==> src/rtl/uart_receiver.sv <==
// -----------------------------------------------------------------------------
// uart_receiver
//
// 8N1 UART receiver (LSB first, idle-high line) with a one-entry output buffer
// and ready/valid hand-off to the consumer.
//
// The raw line is synchronized, and a start condition is detected on the first
// low level seen in IDLE. One down-counter then times the middle of every bit.
// A completed byte goes into the output buffer, or raises overrun if the buffer
// is still occupied. A low stop bit raises frame_error once. The receiver then
// waits for the line to return high before it looks for the next start bit.
//
// Ports
//   clock          system clock, all state on the rising edge
//   reset_n        asynchronous active-low reset
//   uart_rx        asynchronous serial input
//   cycles_per_bit bit period in clock cycles, clamped to >= 4, latched per frame
//   rx_data        received byte, stable while rx_valid = 1
//   rx_valid       rx_data holds an unconsumed byte
//   rx_ready       consumer accepts rx_data when rx_valid & rx_ready
//   frame_error    one-cycle pulse: stop bit sampled low
//   overrun        one-cycle pulse: byte completed while the buffer was full
//
// FSM states
//   state     | meaning
//   ----------+------------------------------------------------------------
//   IDLE      | line idle, waiting for rx low (start edge)
//   START     | half-period wait, re-check start bit at its middle
//   DATA      | sampling 8 data bits, LSB first
//   STOP      | sampling stop bit, deliver byte or flag framing error
//   WAIT_HIGH | after a framing error, wait for the line to return high
// -----------------------------------------------------------------------------
module uart_receiver #(
    parameter int SYNC_STAGES = 2
) (
    input  logic        clock,
    input  logic        reset_n,
    input  logic        uart_rx,
    input  logic [15:0] cycles_per_bit,
    output logic [7:0]  rx_data,
    output logic        rx_valid,
    input  logic        rx_ready,
    output logic        frame_error,
    output logic        overrun
);

    if (SYNC_STAGES < 2 || SYNC_STAGES > 4) begin : g_bad_sync_stages
        $error("uart_receiver: SYNC_STAGES must be in 2..4");
    end

    typedef enum logic [2:0] {
        S_IDLE,
        S_START,
        S_DATA,
        S_STOP,
        S_WAIT_HIGH
    } state_t;

    // -------------------------------------------------------------------------
    // Input synchronizer. Its flops reset to 1 so that reset looks like an idle
    // line and cannot produce a false start bit.
    // -------------------------------------------------------------------------
    logic [SYNC_STAGES-1:0] sync_q;
    logic                   rx;

    always_ff @(posedge clock or negedge reset_n) begin
        if (!reset_n) begin
            sync_q <= '1;
        end else begin
            sync_q <= {sync_q[SYNC_STAGES-2:0], uart_rx};
        end
    end

    assign rx = sync_q[SYNC_STAGES-1];

    // -------------------------------------------------------------------------
    // Bit timing. The period is clamped to at least 4 cycles so that the
    // half-period wait and the sample spacing stay meaningful.
    // -------------------------------------------------------------------------
    logic [15:0] period_eff;

    assign period_eff = (cycles_per_bit < 16'd4) ? 16'd4 : cycles_per_bit;

    state_t      state_q;
    logic [15:0] period_q;
    logic [15:0] cnt_q;
    logic [2:0]  bit_idx_q;
    logic [7:0]  shift_q;
    logic        sample;

    // The counter reaching zero marks the middle of the current bit.
    assign sample = (cnt_q == 16'd0);

    // -------------------------------------------------------------------------
    // Receive FSM and output buffer
    // -------------------------------------------------------------------------
    always_ff @(posedge clock or negedge reset_n) begin
        if (!reset_n) begin
            state_q     <= S_IDLE;
            period_q    <= 16'd4;
            cnt_q       <= 16'd0;
            bit_idx_q   <= 3'd0;
            shift_q     <= 8'h00;
            rx_data     <= 8'h00;
            rx_valid    <= 1'b0;
            frame_error <= 1'b0;
            overrun     <= 1'b0;
        end else begin
            frame_error <= 1'b0;
            overrun     <= 1'b0;

            // Consumption. A byte completing in the same cycle overrides this
            // below and keeps rx_valid high.
            if (rx_valid && rx_ready) begin
                rx_valid <= 1'b0;
            end

            case (state_q)
                S_IDLE: begin
                    if (!rx) begin
                        // Latch the period for the whole frame, then wait
                        // half a bit to land in the middle of the start bit.
                        period_q <= period_eff;
                        cnt_q    <= period_eff >> 1;
                        state_q  <= S_START;
                    end
                end

                S_START: begin
                    if (sample) begin
                        cnt_q <= period_q - 16'd1;
                        if (rx) begin
                            // The line went high again: it was a glitch.
                            state_q <= S_IDLE;
                        end else begin
                            bit_idx_q <= 3'd0;
                            state_q   <= S_DATA;
                        end
                    end else begin
                        cnt_q <= cnt_q - 16'd1;
                    end
                end

                S_DATA: begin
                    if (sample) begin
                        cnt_q     <= period_q - 16'd1;
                        shift_q   <= {rx, shift_q[7:1]};
                        bit_idx_q <= bit_idx_q + 3'd1;
                        if (bit_idx_q == 3'd7) begin
                            state_q <= S_STOP;
                        end
                    end else begin
                        cnt_q <= cnt_q - 16'd1;
                    end
                end

                S_STOP: begin
                    if (sample) begin
                        cnt_q <= period_q - 16'd1;
                        if (rx) begin
                            state_q <= S_IDLE;
                            if (!rx_valid || rx_ready) begin
                                rx_data  <= shift_q;
                                rx_valid <= 1'b1;
                            end else begin
                                // Buffer full and not draining: keep the old
                                // byte and drop the new one.
                                overrun <= 1'b1;
                            end
                        end else begin
                            frame_error <= 1'b1;
                            state_q     <= S_WAIT_HIGH;
                        end
                    end else begin
                        cnt_q <= cnt_q - 16'd1;
                    end
                end

                S_WAIT_HIGH: begin
                    // A break holds the line low. Waiting for high here means
                    // one break raises exactly one frame_error.
                    if (rx) begin
                        state_q <= S_IDLE;
                    end
                end

                default: begin
                    state_q <= S_IDLE;
                end
            endcase
        end
    end

endmodule

==> config.mk <==
export PLATFORM = asap7
export DESIGN_NAME = uart_receiver
export DESIGN_NICKNAME = d
export VERILOG_FILES = /design/src/rtl/uart_receiver.sv
export SDC_FILE = /design/constraint.sdc
export NUM_CORES = 1
export LEC_CHECK = 0
export BUFFER_PORTS_ARGS = -buffer_cell BUFx2_ASAP7_75t_R
export CORE_MARGIN = 1
export CORE_UTILIZATION = 50
export CORNER = BC
export DETAILED_ROUTE_END_ITERATION = 12
export PLACE_DENSITY = 0.73
export SYNTH_ARGS = -nofsm -noshare
export SYNTH_HDL_FRONTEND = slang
export SYNTH_SLANG_ARGS = --single-unit
==> constraint.sdc <==
# times in ps, capacitances in fF
create_clock -name clock -period 250 [get_ports clock]
set_clock_uncertainty 15 [all_clocks]
set_input_delay 37.5 -clock clock [delete_from_list [all_inputs] [get_ports clock]]
set_output_delay 37.5 -clock clock [all_outputs]
set_load 1 [all_outputs]
==> flow_summary.json, run 1 <==
{
  "status": "finished, violations left",
  "cts_buffer_depth": 2,
  "p_leak_uw": 0.0341,
  "worst_slack_ps": -1.42,
  "required_ps": 267,
  "grt_pass1_vias": 3316,
  "cts-root-buf": "BUFx2",
  "drive_gt1_share_pct": 42.4,
  "route.m4.wl_um": 101,
  "dr.first_iter.drc_count": 123,
  "worst-r2r-cell-count": 8,
  "dpl_cell_area_sq_um": 56.9,
  "start_util_pct": 50.6,
  "hold_class": "primary input to asynchronous set/reset pin",
  "fin_crit_sh_pct": 101,
  "syn_avg_cell_area_sq_um": 0.146,
  "ys_async_sr_fraction_pct": 100,
  "stdcell_area_sq_um": 61.5,
  "slew_headroom_pct": 61.3,
  "cts_buffers": 9,
  "portBuffers": 30,
  "synth-seq-area-share_pct": 46.5,
  "wirelength_um": 935,
  "drt_pass1_iterations": 4,
  "regArea_sq_um": 22.4,
  "synth.distinct_cells": 33,
  "crit_arrival_ps": 268,
  "violations": "negative hold slack, negative setup slack",
  "wl_m3_um": 443,
  "yosys_register_bits": 59,
  "fmax_mhz": 3980,
  "pwr_density_cell_nw_per_um2": 16700,
  "whs_ps": -0.580,
  "setup_tns_ps": -1.81,
  "end_kind": "flip-flop",
  "viasPerCell": 6.38,
  "final_common_cell": "BUFx2",
  "drc": 0,
  "insertedDiodeCount": 0,
  "r2r_slack_ps": -1,
  "post-place-ws_ps": 0.188,
  "r2r-start": "cnt_q[11]",
  "multiInputGateArea_sq_um": 23.2,
  "grt_pass1_wl_um": 1580,
  "htree_levels": 3,
  "dpl.hpwl_um": 672,
  "grt_setup_unrepaired": "true",
  "grt_usage_pct": 8.82,
  "yosysWarningCount": 1,
  "hold_viol": 1,
  "syn_area_sq_um": 48.1,
  "criticalPathCategory": "flip-flop to flip-flop",
  "die_x_um": 11.8,
  "setup_violations": 2,
  "grtUsagem4_pct": 2.73,
  "crit_path_max_fanout": 6,
  "layout_common_cells": "BUFx2, DFFASRHQNx1, TIEHIx1",
  "ant_nets": 0,
  "cp-start-kind": "flip-flop",
  "clk_pin_slew_worst_paths_ps": 25,
  "grt_use_m2_pct": 21.4,
  "worst_r2r_endpoint": "cnt_q[14]",
  "fill_cells": 524,
  "dieArea_sq_um": 139,
  "m2_length_um": 365,
  "synth_flop_cell": "DFFASRHQNx1",
  "clkSinkCount": 59,
  "global_route.overflow_total": 0,
  "wire_per_inst_um": 1.68,
  "cts_tree": "done",
  "tightestPinTransition_ps": 124,
  "ir_drop_v": 0.00461,
  "fp.dieH_um": 11.8,
  "vias": 3561,
  "grt_busiest_layer": "M2",
  "area_growth_pct": 27.8,
  "m3_usage_pct": 16.8,
  "fin_crit_ps": 251,
  "nets": 501,
  "cap_viol_max_count": 0,
  "gp_congestion": 0.547,
  "coreArea_sq_um": 95.0,
  "finalMaxSlewViolations": 0,
  "netlist_instances": 330,
  "core.rowCount": 36,
  "clk_latency_ps": 46,
  "grt_max_degree": 34,
  "ios": 31
}
metrics by stage:
| step | instances | total power [uW] | utilization, % |
|---|---|---|---|
| after global routing | 558 | 1060 | 64.7 |
| after detailed placement | 508 | 727 | 59.9 |
| final | 558 | 1030 | 64.7 |
| after global placement | 508 | 724 | 59.9 |
| after CTS | 550 | 1020 | 63.9 |
| after floorplan | 388 | 630 | - |
cell type report:
class	instances	share of cell area (%)
Clock buffer	12	2.21
Clock inverter	4	0.569
Inverter	37	2.63
Multi-Input combinational cell	218	37.8
Sequential cell	59	36.4
Tap cell	72	3.42
Tie cell	59	4.20
Timing Repair Buffer	97	12.8
where the power goes:
group,switching (uW),leakage (uW),internal (uW)
Combinational,160,0.0259,223
Clock,146,0.00134,139
Sequential,30.8,0.00679,329
logic make-up (layout without fill, tap and decap cells):
family / count (synthesis) / in the layout / synth area share, %
and+or+nand+nor: 106 / 106 / 20.4
AOI/OAI and AO/OA: 101 / 101 / 23.4
DFF: 59 / 59 / 46.5
buffers and inverters: 52 / 150 / 5.85
xor gates and xnor gates: 11 / 11 / 3.76
other: 1 / 59 / 0.0910
Yosys cell counts, types with 2 or more instances:
master       count  share of area, %
OR4x1            5               1.1
AOI22x1          2              0.61
DFFASRHQNx1     59                47
INVx1           37               3.4
AOI21x1         14               3.4
OA211x2          8               1.9
OA222x2          7               2.5
OR5x1            2              0.49
OR2x2            3              0.55
XNOR2x2          7               2.3
BUFx2           12               1.8
NOR2x1          17               3.1
OA31x2           2              0.91
AND3x1          20               3.6
OR3x1            9               1.6
AND4x2           3              0.73
OA21x2          33               7.0
BUFx3            2              0.36
NAND2x1         21               3.8
OAI21x1          4              0.97
OAI22x1          2              0.61
AND4x1           2              0.42
AO21x1          27               4.9
XNOR2x1          3               1.1
AND2x2          21               3.8
routing by layer:
layer	up-vias	share of wire, %
M3	202	47
M1	1372	-
M6	0	0
M2	1964	39
M7	-	0
M5	0	2.7
M4	23	11
critical path, stage by stage, from the launching register on:
cell	delay [ps]
DFFASRHQNx1	54
AND4x2	24
NAND3x2	14
BUFx6f	16
OA21x2	16
AND4x1	29
AND3x1	22
XNOR2x2	21
OA222x2	24
state kept, by name, indices dropped and copies added, names as in the netlist:
name,flops
cnt_q,16
period_q,16
rx_data,8
shift_q,8
bit_idx_q,3
state_q,3
sync_q,2
frame_error,1
overrun,1
rx_valid,1
repair_timing:
action	CTS	global route
pin swaps	7	5
endpoints found under the hold margin	55	6
gates resized for setup	3	4
setup buffers	4	2
setup endpoints to repair	6	5
hold buffers	22	6
cloned	0	0
how the worst max path moves through the flow:
stage	from	endpoint	slack (ps)	cells past startpoint
2_1_floorplan	cnt_q[2]	cnt_q[13]	-5	8
3_3_place_gp	cnt_q[9]	cnt_q[13]	1	7
6_report	cnt_q[11]	cnt_q[14]	-1	8
5_1_grt	cnt_q[11]	cnt_q[13]	-5	8
4_1_cts	cnt_q[11]	cnt_q[13]	-0.6	8
3_5_place_dp	cnt_q[9]	cnt_q[13]	0.2	7
No activity file was read; power rests on OpenSTA's default activity.
==> run 2, diff against run 1 <==
--- a/config.mk
+++ b/config.mk
@@ -9,8 +9,9 @@
 export CORE_MARGIN = 1
 export CORE_UTILIZATION = 50
 export CORNER = BC
+export CTS_CLUSTER_DIAMETER = 25
 export DETAILED_ROUTE_END_ITERATION = 12
-export PLACE_DENSITY = 0.73
+export PLACE_DENSITY = 0.72
 export SYNTH_ARGS = -nofsm -noshare
 export SYNTH_HDL_FRONTEND = slang
 export SYNTH_SLANG_ARGS = --single-unit
==> run 2 against run 1 <==
Net effect: sequential power hardly changed; wire length grew 1.2%; maximum frequency grew 2.2%; highest routed layer unchanged; setup slack improved by 5.3 ps; non-clock buffer count is 4 higher; critical path type unchanged; flip-flop and latch count unchanged; register-to-register slack improved by 5 ps; worst hold slack improved by 2.5 ps; the flow now finishes without violations; die area is the same; first-iteration DRC count down 3.3%; global-route usage about the same; combinational power rose by 2%.
==> flow_summary.json, run 2 (synthesis results as in run 1) <==
{
  "status": "finished clean",
  "route.m4.wl_um": 97,
  "tightestPinTransition_ps": 71.6,
  "clkSinkCount": 59,
  "ant_nets": 0,
  "area_growth_pct": 28.0,
  "cts_buffers": 9,
  "insertedDiodeCount": 0,
  "grt_pass1_vias": 3337,
  "wl_m3_um": 453,
  "fin_cells": 562,
  "gp_congestion": 0.562,
  "cts-root-buf": "BUFx2",
  "start_util_pct": 50.6,
  "p_switching_uw": 349,
  "ir_drop_v": 0.00459,
  "final_common_cell": "BUFx2",
  "cap_viol_max_count": 0,
  "pwr_density_cell_nw_per_um2": 16200,
  "fill_cells": 518,
  "dieArea_sq_um": 139,
  "hold_viol": 0,
  "slew_headroom_pct": 77.6,
  "clk_latency_ps": 47,
  "power_frac_clock_pct": 25.0,
  "seqPwrFrac_pct": 35.8,
  "postLayoutCoreUtil_pct": 64.8,
  "die_x_um": 11.8,
  "fin_crit_sh_pct": 98.4,
  "regArea_sq_um": 22.4,
  "grt_pass1_wl_um": 1580,
  "end_kind": "flip-flop",
  "wire_per_inst_um": 1.68,
  "fp.dieH_um": 11.8,
  "layout_common_cells": "BUFx2, DFFASRHQNx1, TIEHIx1",
  "ios": 31,
  "setup_violations": 0,
  "criticalPathCategory": "flip-flop to flip-flop",
  "finalMaxSlewViolations": 0,
  "grt_setup_unrepaired": "true",
  "swShare_pct": 35.0,
  "global_route.overflow_total": 0,
  "portBuffers": 30,
  "hold_class": "primary input to flip-flop",
  "cts_tree": "done",
  "cp-start-kind": "flip-flop",
  "multiInputGateArea_sq_um": 23.2,
  "drt_pass1_iterations": 3,
  "m2_length_um": 369,
  "crit_arrival_ps": 268,
  "drive_gt1_share_pct": 42.7,
  "fmax_mhz": 4060,
  "htree_levels": 3,
  "p_total_uw": 998,
  "viasPerCell": 6.44,
  "core.rowCount": 36,
  "combPwrFrac_pct": 39.2,
  "clk_pin_slew_worst_paths_ps": 27,
  "cell_internal_pwr_uw": 649,
  "dpl.hpwl_um": 694,
  "coreArea_sq_um": 95.0,
  "vias": 3618,
  "drc": 0,
  "wirelength_um": 946,
  "p_leak_uw": 0.0335,
  "dr.first_iter.drc_count": 119,
  "grt_max_degree": 28,
  "nets": 505,
  "cts_buffer_depth": 2,
  "grt_usage_pct": 8.85,
  "fin_crit_ps": 246,
  "top_regs": "cnt_q x16, period_q x16",
  "place_inst": 508,
  "required_ps": 272,
  "crit_path_max_fanout": 7
}
run 2: final timing paths:
path / startpoint / end / slack, ps / cells past startpoint
min in group asynchronous: reset_n / period_q[2] / 6 / 4
worst min register to register: sync_q[0] / sync_q[1] / 17 / 1
max in group asynchronous: reset_n / cnt_q[15] / 159 / 5
worst max register to register: cnt_q[12] / cnt_q[14] / 4 / 8
worst max-delay path: cnt_q[12] / cnt_q[14] / 4 / 8
worst min-delay path: cycles_per_bit[4] / period_q[4] / 2 / 3
run 2: cell type report:
type / instances / area share, %
Clock buffer: 10 / 1.45
Clock inverter: 6 / 1.26
Inverter: 37 / 2.63
Multi-Input combinational cell: 218 / 37.6
Sequential cell: 59 / 36.3
Tap cell: 72 / 3.41
Tie cell: 59 / 4.19
Timing Repair Buffer: 101 / 13.1
run 2: through the flow:
stage / hold slack [ps] / TNS (ps) / worst slack (ps) / cell area [sq um]
finish: 1.96 / 0 / 3.92 / 61.5
global route: 0.280 / -1.41 / -1.41 / 61.5
CTS: 0.429 / 0 / 1.58 / 60.9
detailed placement: 16.6 / 0 / 0.619 / 56.9
global placement: 16.2 / 0 / 3.66 / 56.9
floorplan: -3.29 / -13.6 / -4.84 / 50.7
run 2: critical path, cell delays in order, from the launching register on:
cell and delay, ps:
DFFASRHQNx1 53, AND2x4 23, NAND3x2 14, BUFx6f 17, OA31x2 21, AND3x1 24
AND3x1 21, XNOR2x2 21, OA222x2 24
run 2: timing repair:
action                                 CTS  global route
resized for setup                        2             4
setup buffers                            2             0
hold buffers                            29             7
setup endpoints to repair                6             6
endpoints found under the hold margin   51             7
pin swaps                                0             2
run 2: power groups by stage:
stage	clock [uW]	combinational, uW	sequential, uW
after global routing	263	406	360
after CTS	252	385	357
after floorplan	0	249	381
final	250	391	357
after global placement	0	359	366
after detailed placement	0	361	368
run 2: routing by layer:
metal  up-vias  share of wire, %  global-route usage [%]
M7           -                 0                       0
M6           0                 0                       0
M5           0               2.7                    2.68
M4          26                10                    2.82
M3         210                48                    16.7
M2        2000                39                    21.5
M1        1382                 -                       -
==> run 3, diff against run 2 <==
--- a/config.mk
+++ b/config.mk
@@ -11,7 +11,7 @@
 export CORNER = BC
 export CTS_CLUSTER_DIAMETER = 25
 export DETAILED_ROUTE_END_ITERATION = 12
-export PLACE_DENSITY = 0.72
+export PLACE_DENSITY = 0.69
 export SYNTH_ARGS = -nofsm -noshare
 export SYNTH_HDL_FRONTEND = slang
 export SYNTH_SLANG_ARGS = --single-unit
==> constraint.sdc (replaced) <==
# times in ps, capacitances in fF
create_clock -name clock -period 230 [get_ports clock]
set_clock_uncertainty 15 [all_clocks]
set_input_delay 34.5 -clock clock [delete_from_list [all_inputs] [get_ports clock]]
set_output_delay 34.5 -clock clock [all_outputs]
set_load 1 [all_outputs]
==> run 3 against run 2 <==
Net effect: the flow now finishes with violations (negative setup slack); critical endpoint unchanged; flip-flop and latch count is the same; global-route usage rose by 0.14 points; cell area rose by 4.8%; utilization rose by 3.1 points; final cell count increased by 3.7%; sequential power rose by 8.7%; worst hold slack gained 1.5 ps; critical path depth stayed put.
==> flow_summary.json, run 3 (synthesis results as in run 1) <==
{
  "insertedDiodeCount": 0,
  "timing.critical_path.buf_inv": 1,
  "global_route.overflow_total": 0,
  "crit_path_max_fanout": 4,
  "setup_violations": 25,
  "power_frac_clock_pct": 26.9,
  "hold_class": "primary input to flip-flop",
  "area_growth_pct": 34.1,
  "drc": 0,
  "grt_pass1_vias": 3305,
  "p_total_uw": 1150,
  "cts-root-buf": "BUFx2",
  "crit_path_frequent_cell": "AND3x1",
  "swShare_pct": 32.5,
  "cp-start-kind": "flip-flop",
  "path_delay_family": "compound AO/OA/AOI/OAI gates",
  "start_util_pct": 50.6,
  "dieArea_sq_um": 139,
  "critPathSlowestCell": "DFFASRHQNx1",
  "nets": 526,
  "cell_internal_pwr_uw": 773,
  "grt_pass1_wl_um": 1590,
  "finalMaxSlewViolations": 0,
  "ant_nets": 0,
  "cts_buffers": 9,
  "clkSinkCount": 59,
  "required_ps": 247,
  "r2r-start": "cnt_q[9]",
  "wire_per_inst_um": 1.68,
  "coreArea_sq_um": 95.0,
  "end_kind": "flip-flop",
  "combPwrFrac_pct": 39.2,
  "slew_headroom_pct": 76.3,
  "seqPwrFrac_pct": 33.9,
  "top_regs": "cnt_q x16, period_q x16",
  "criticalPathCategory": "flip-flop to flip-flop",
  "max_stage_delay_ps": 47,
  "htree_levels": 3,
  "status": "finished, violations left",
  "pwr_density_cell_nw_per_um2": 17800,
  "wirelength_um": 981,
  "fin_crit_sh_pct": 106,
  "clk_latency_ps": 46,
  "hold_viol": 0,
  "final_common_cell": "BUFx2",
  "dpl_cell_area_sq_um": 58.3,
  "fin_crit_ps": 244,
  "dpl.hpwl_um": 699,
  "vias": 3718,
  "cts_tree": "done",
  "tightestPinTransition_ps": 75.8,
  "core.rowCount": 36,
  "worstPathCellList": "AND3x2, OA211x2, AOI21x1, BUFx3, AND3x1, AND3x1, XNOR2x2, OA222x2",
  "cts_buffer_depth": 2,
  "startpoint": "cnt_q[9]",
  "grt_max_degree": 24,
  "dr.first_iter.drc_count": 131,
  "viasPerCell": 6.38,
  "ir_drop_v": 0.00583,
  "clk_pin_slew_worst_paths_ps": 25,
  "drive_gt1_share_pct": 46.0,
  "gp_congestion": 0.554,
  "crit_arrival_ps": 261,
  "fp.dieH_um": 11.8,
  "drt_pass1_iterations": 4,
  "grt_usage_pct": 9.00,
  "violations": "negative setup slack",
  "fill_cells": 522,
  "ios": 31,
  "p_switching_uw": 372,
  "die_x_um": 11.8,
  "portBuffers": 30,
  "stdcell_area_sq_um": 64.5,
  "p_leak_uw": 0.0375,
  "min_from": "cycles_per_bit[14]",
  "cap_viol_max_count": 0,
  "worst_slack_ps": -14.1,
  "fmax_mhz": 4100,
  "layout_common_cells": "BUFx2, DFFASRHQNx1, TIEHIx1",
  "whs_ps": 3.45,
  "grt_setup_unrepaired": "true"
}
-- run 3: power groups by stage --
stage,clock (uW),combinational [uW],sequential [uW]
3_5_place_dp,0,409,399
5_1_grt,322,466,391
2_1_floorplan,0,272,414
6_report,308,449,388
3_3_place_gp,0,406,399
4_1_cts,310,439,388
-- run 3: tightest hold or removal path, cell delays in order --
cell	delay [ps]
BUFx2	10
BUFx2	14
OA222x2	20
-- run 3: worst paths after layout --
| check | endpoint | slack (ps) | cells after the start |
|---|---|---|---|
| min | cnt_q[13] | 3 | 3 |
| min in group asynchronous | sync_q[0] | 7 | 4 |
| min reg2reg | sync_q[1] | 14 | 1 |
| max reg2reg | cnt_q[14] | -14 | 8 |
| max | cnt_q[14] | -14 | 8 |
| max in group asynchronous | cnt_q[3] | 137 | 5 |
-- run 3: area by class of cell --
cell class	instances	area, sq um	share of cell area, %
clock buffers	12	1.36	2.10
clock inverters	4	0.350	0.543
inverters	37	1.65	2.55
multi-input cells	219	23.8	36.9
flip-flops and latches	59	22.4	34.7
well taps	72	2.10	3.26
tie cells	59	2.58	4.00
repair buffers	121	10.3	15.9
-- run 3: through the flow --
step / TNS, ps / util (%) / setup WS (ps) / std cells
2_1_floorplan: -363 / - / -24.6 / 388
6_report: -233 / 67.9 / -14.1 / 583
5_1_grt: -368 / 67.9 / -18.3 / 583
4_1_cts: -166 / 67.0 / -12.2 / 578
3_3_place_gp: -176 / 61.4 / -13.7 / 523
3_5_place_dp: -214 / 61.4 / -15.2 / 523
-- run 3: timing repair --
action / in CTS / in global routing
gates cloned: 1 / 1
setup buffers: 4 / 1
resized for setup: 17 / 13
endpoints found under the setup margin: 26 / 26
hold endpoints to repair: 49 / 3
hold buffers: 34 / 3
pin swaps: 12 / 24
-- run 3: per-layer routing --
layer	track usage, %	wire [um]	up-vias
M7	0	0	-
M5	2.74	24	0
M6	0	0	0
M4	2.12	88	24
M2	23.1	404	2058
M1	-	-	1424
M3	16.6	464	212
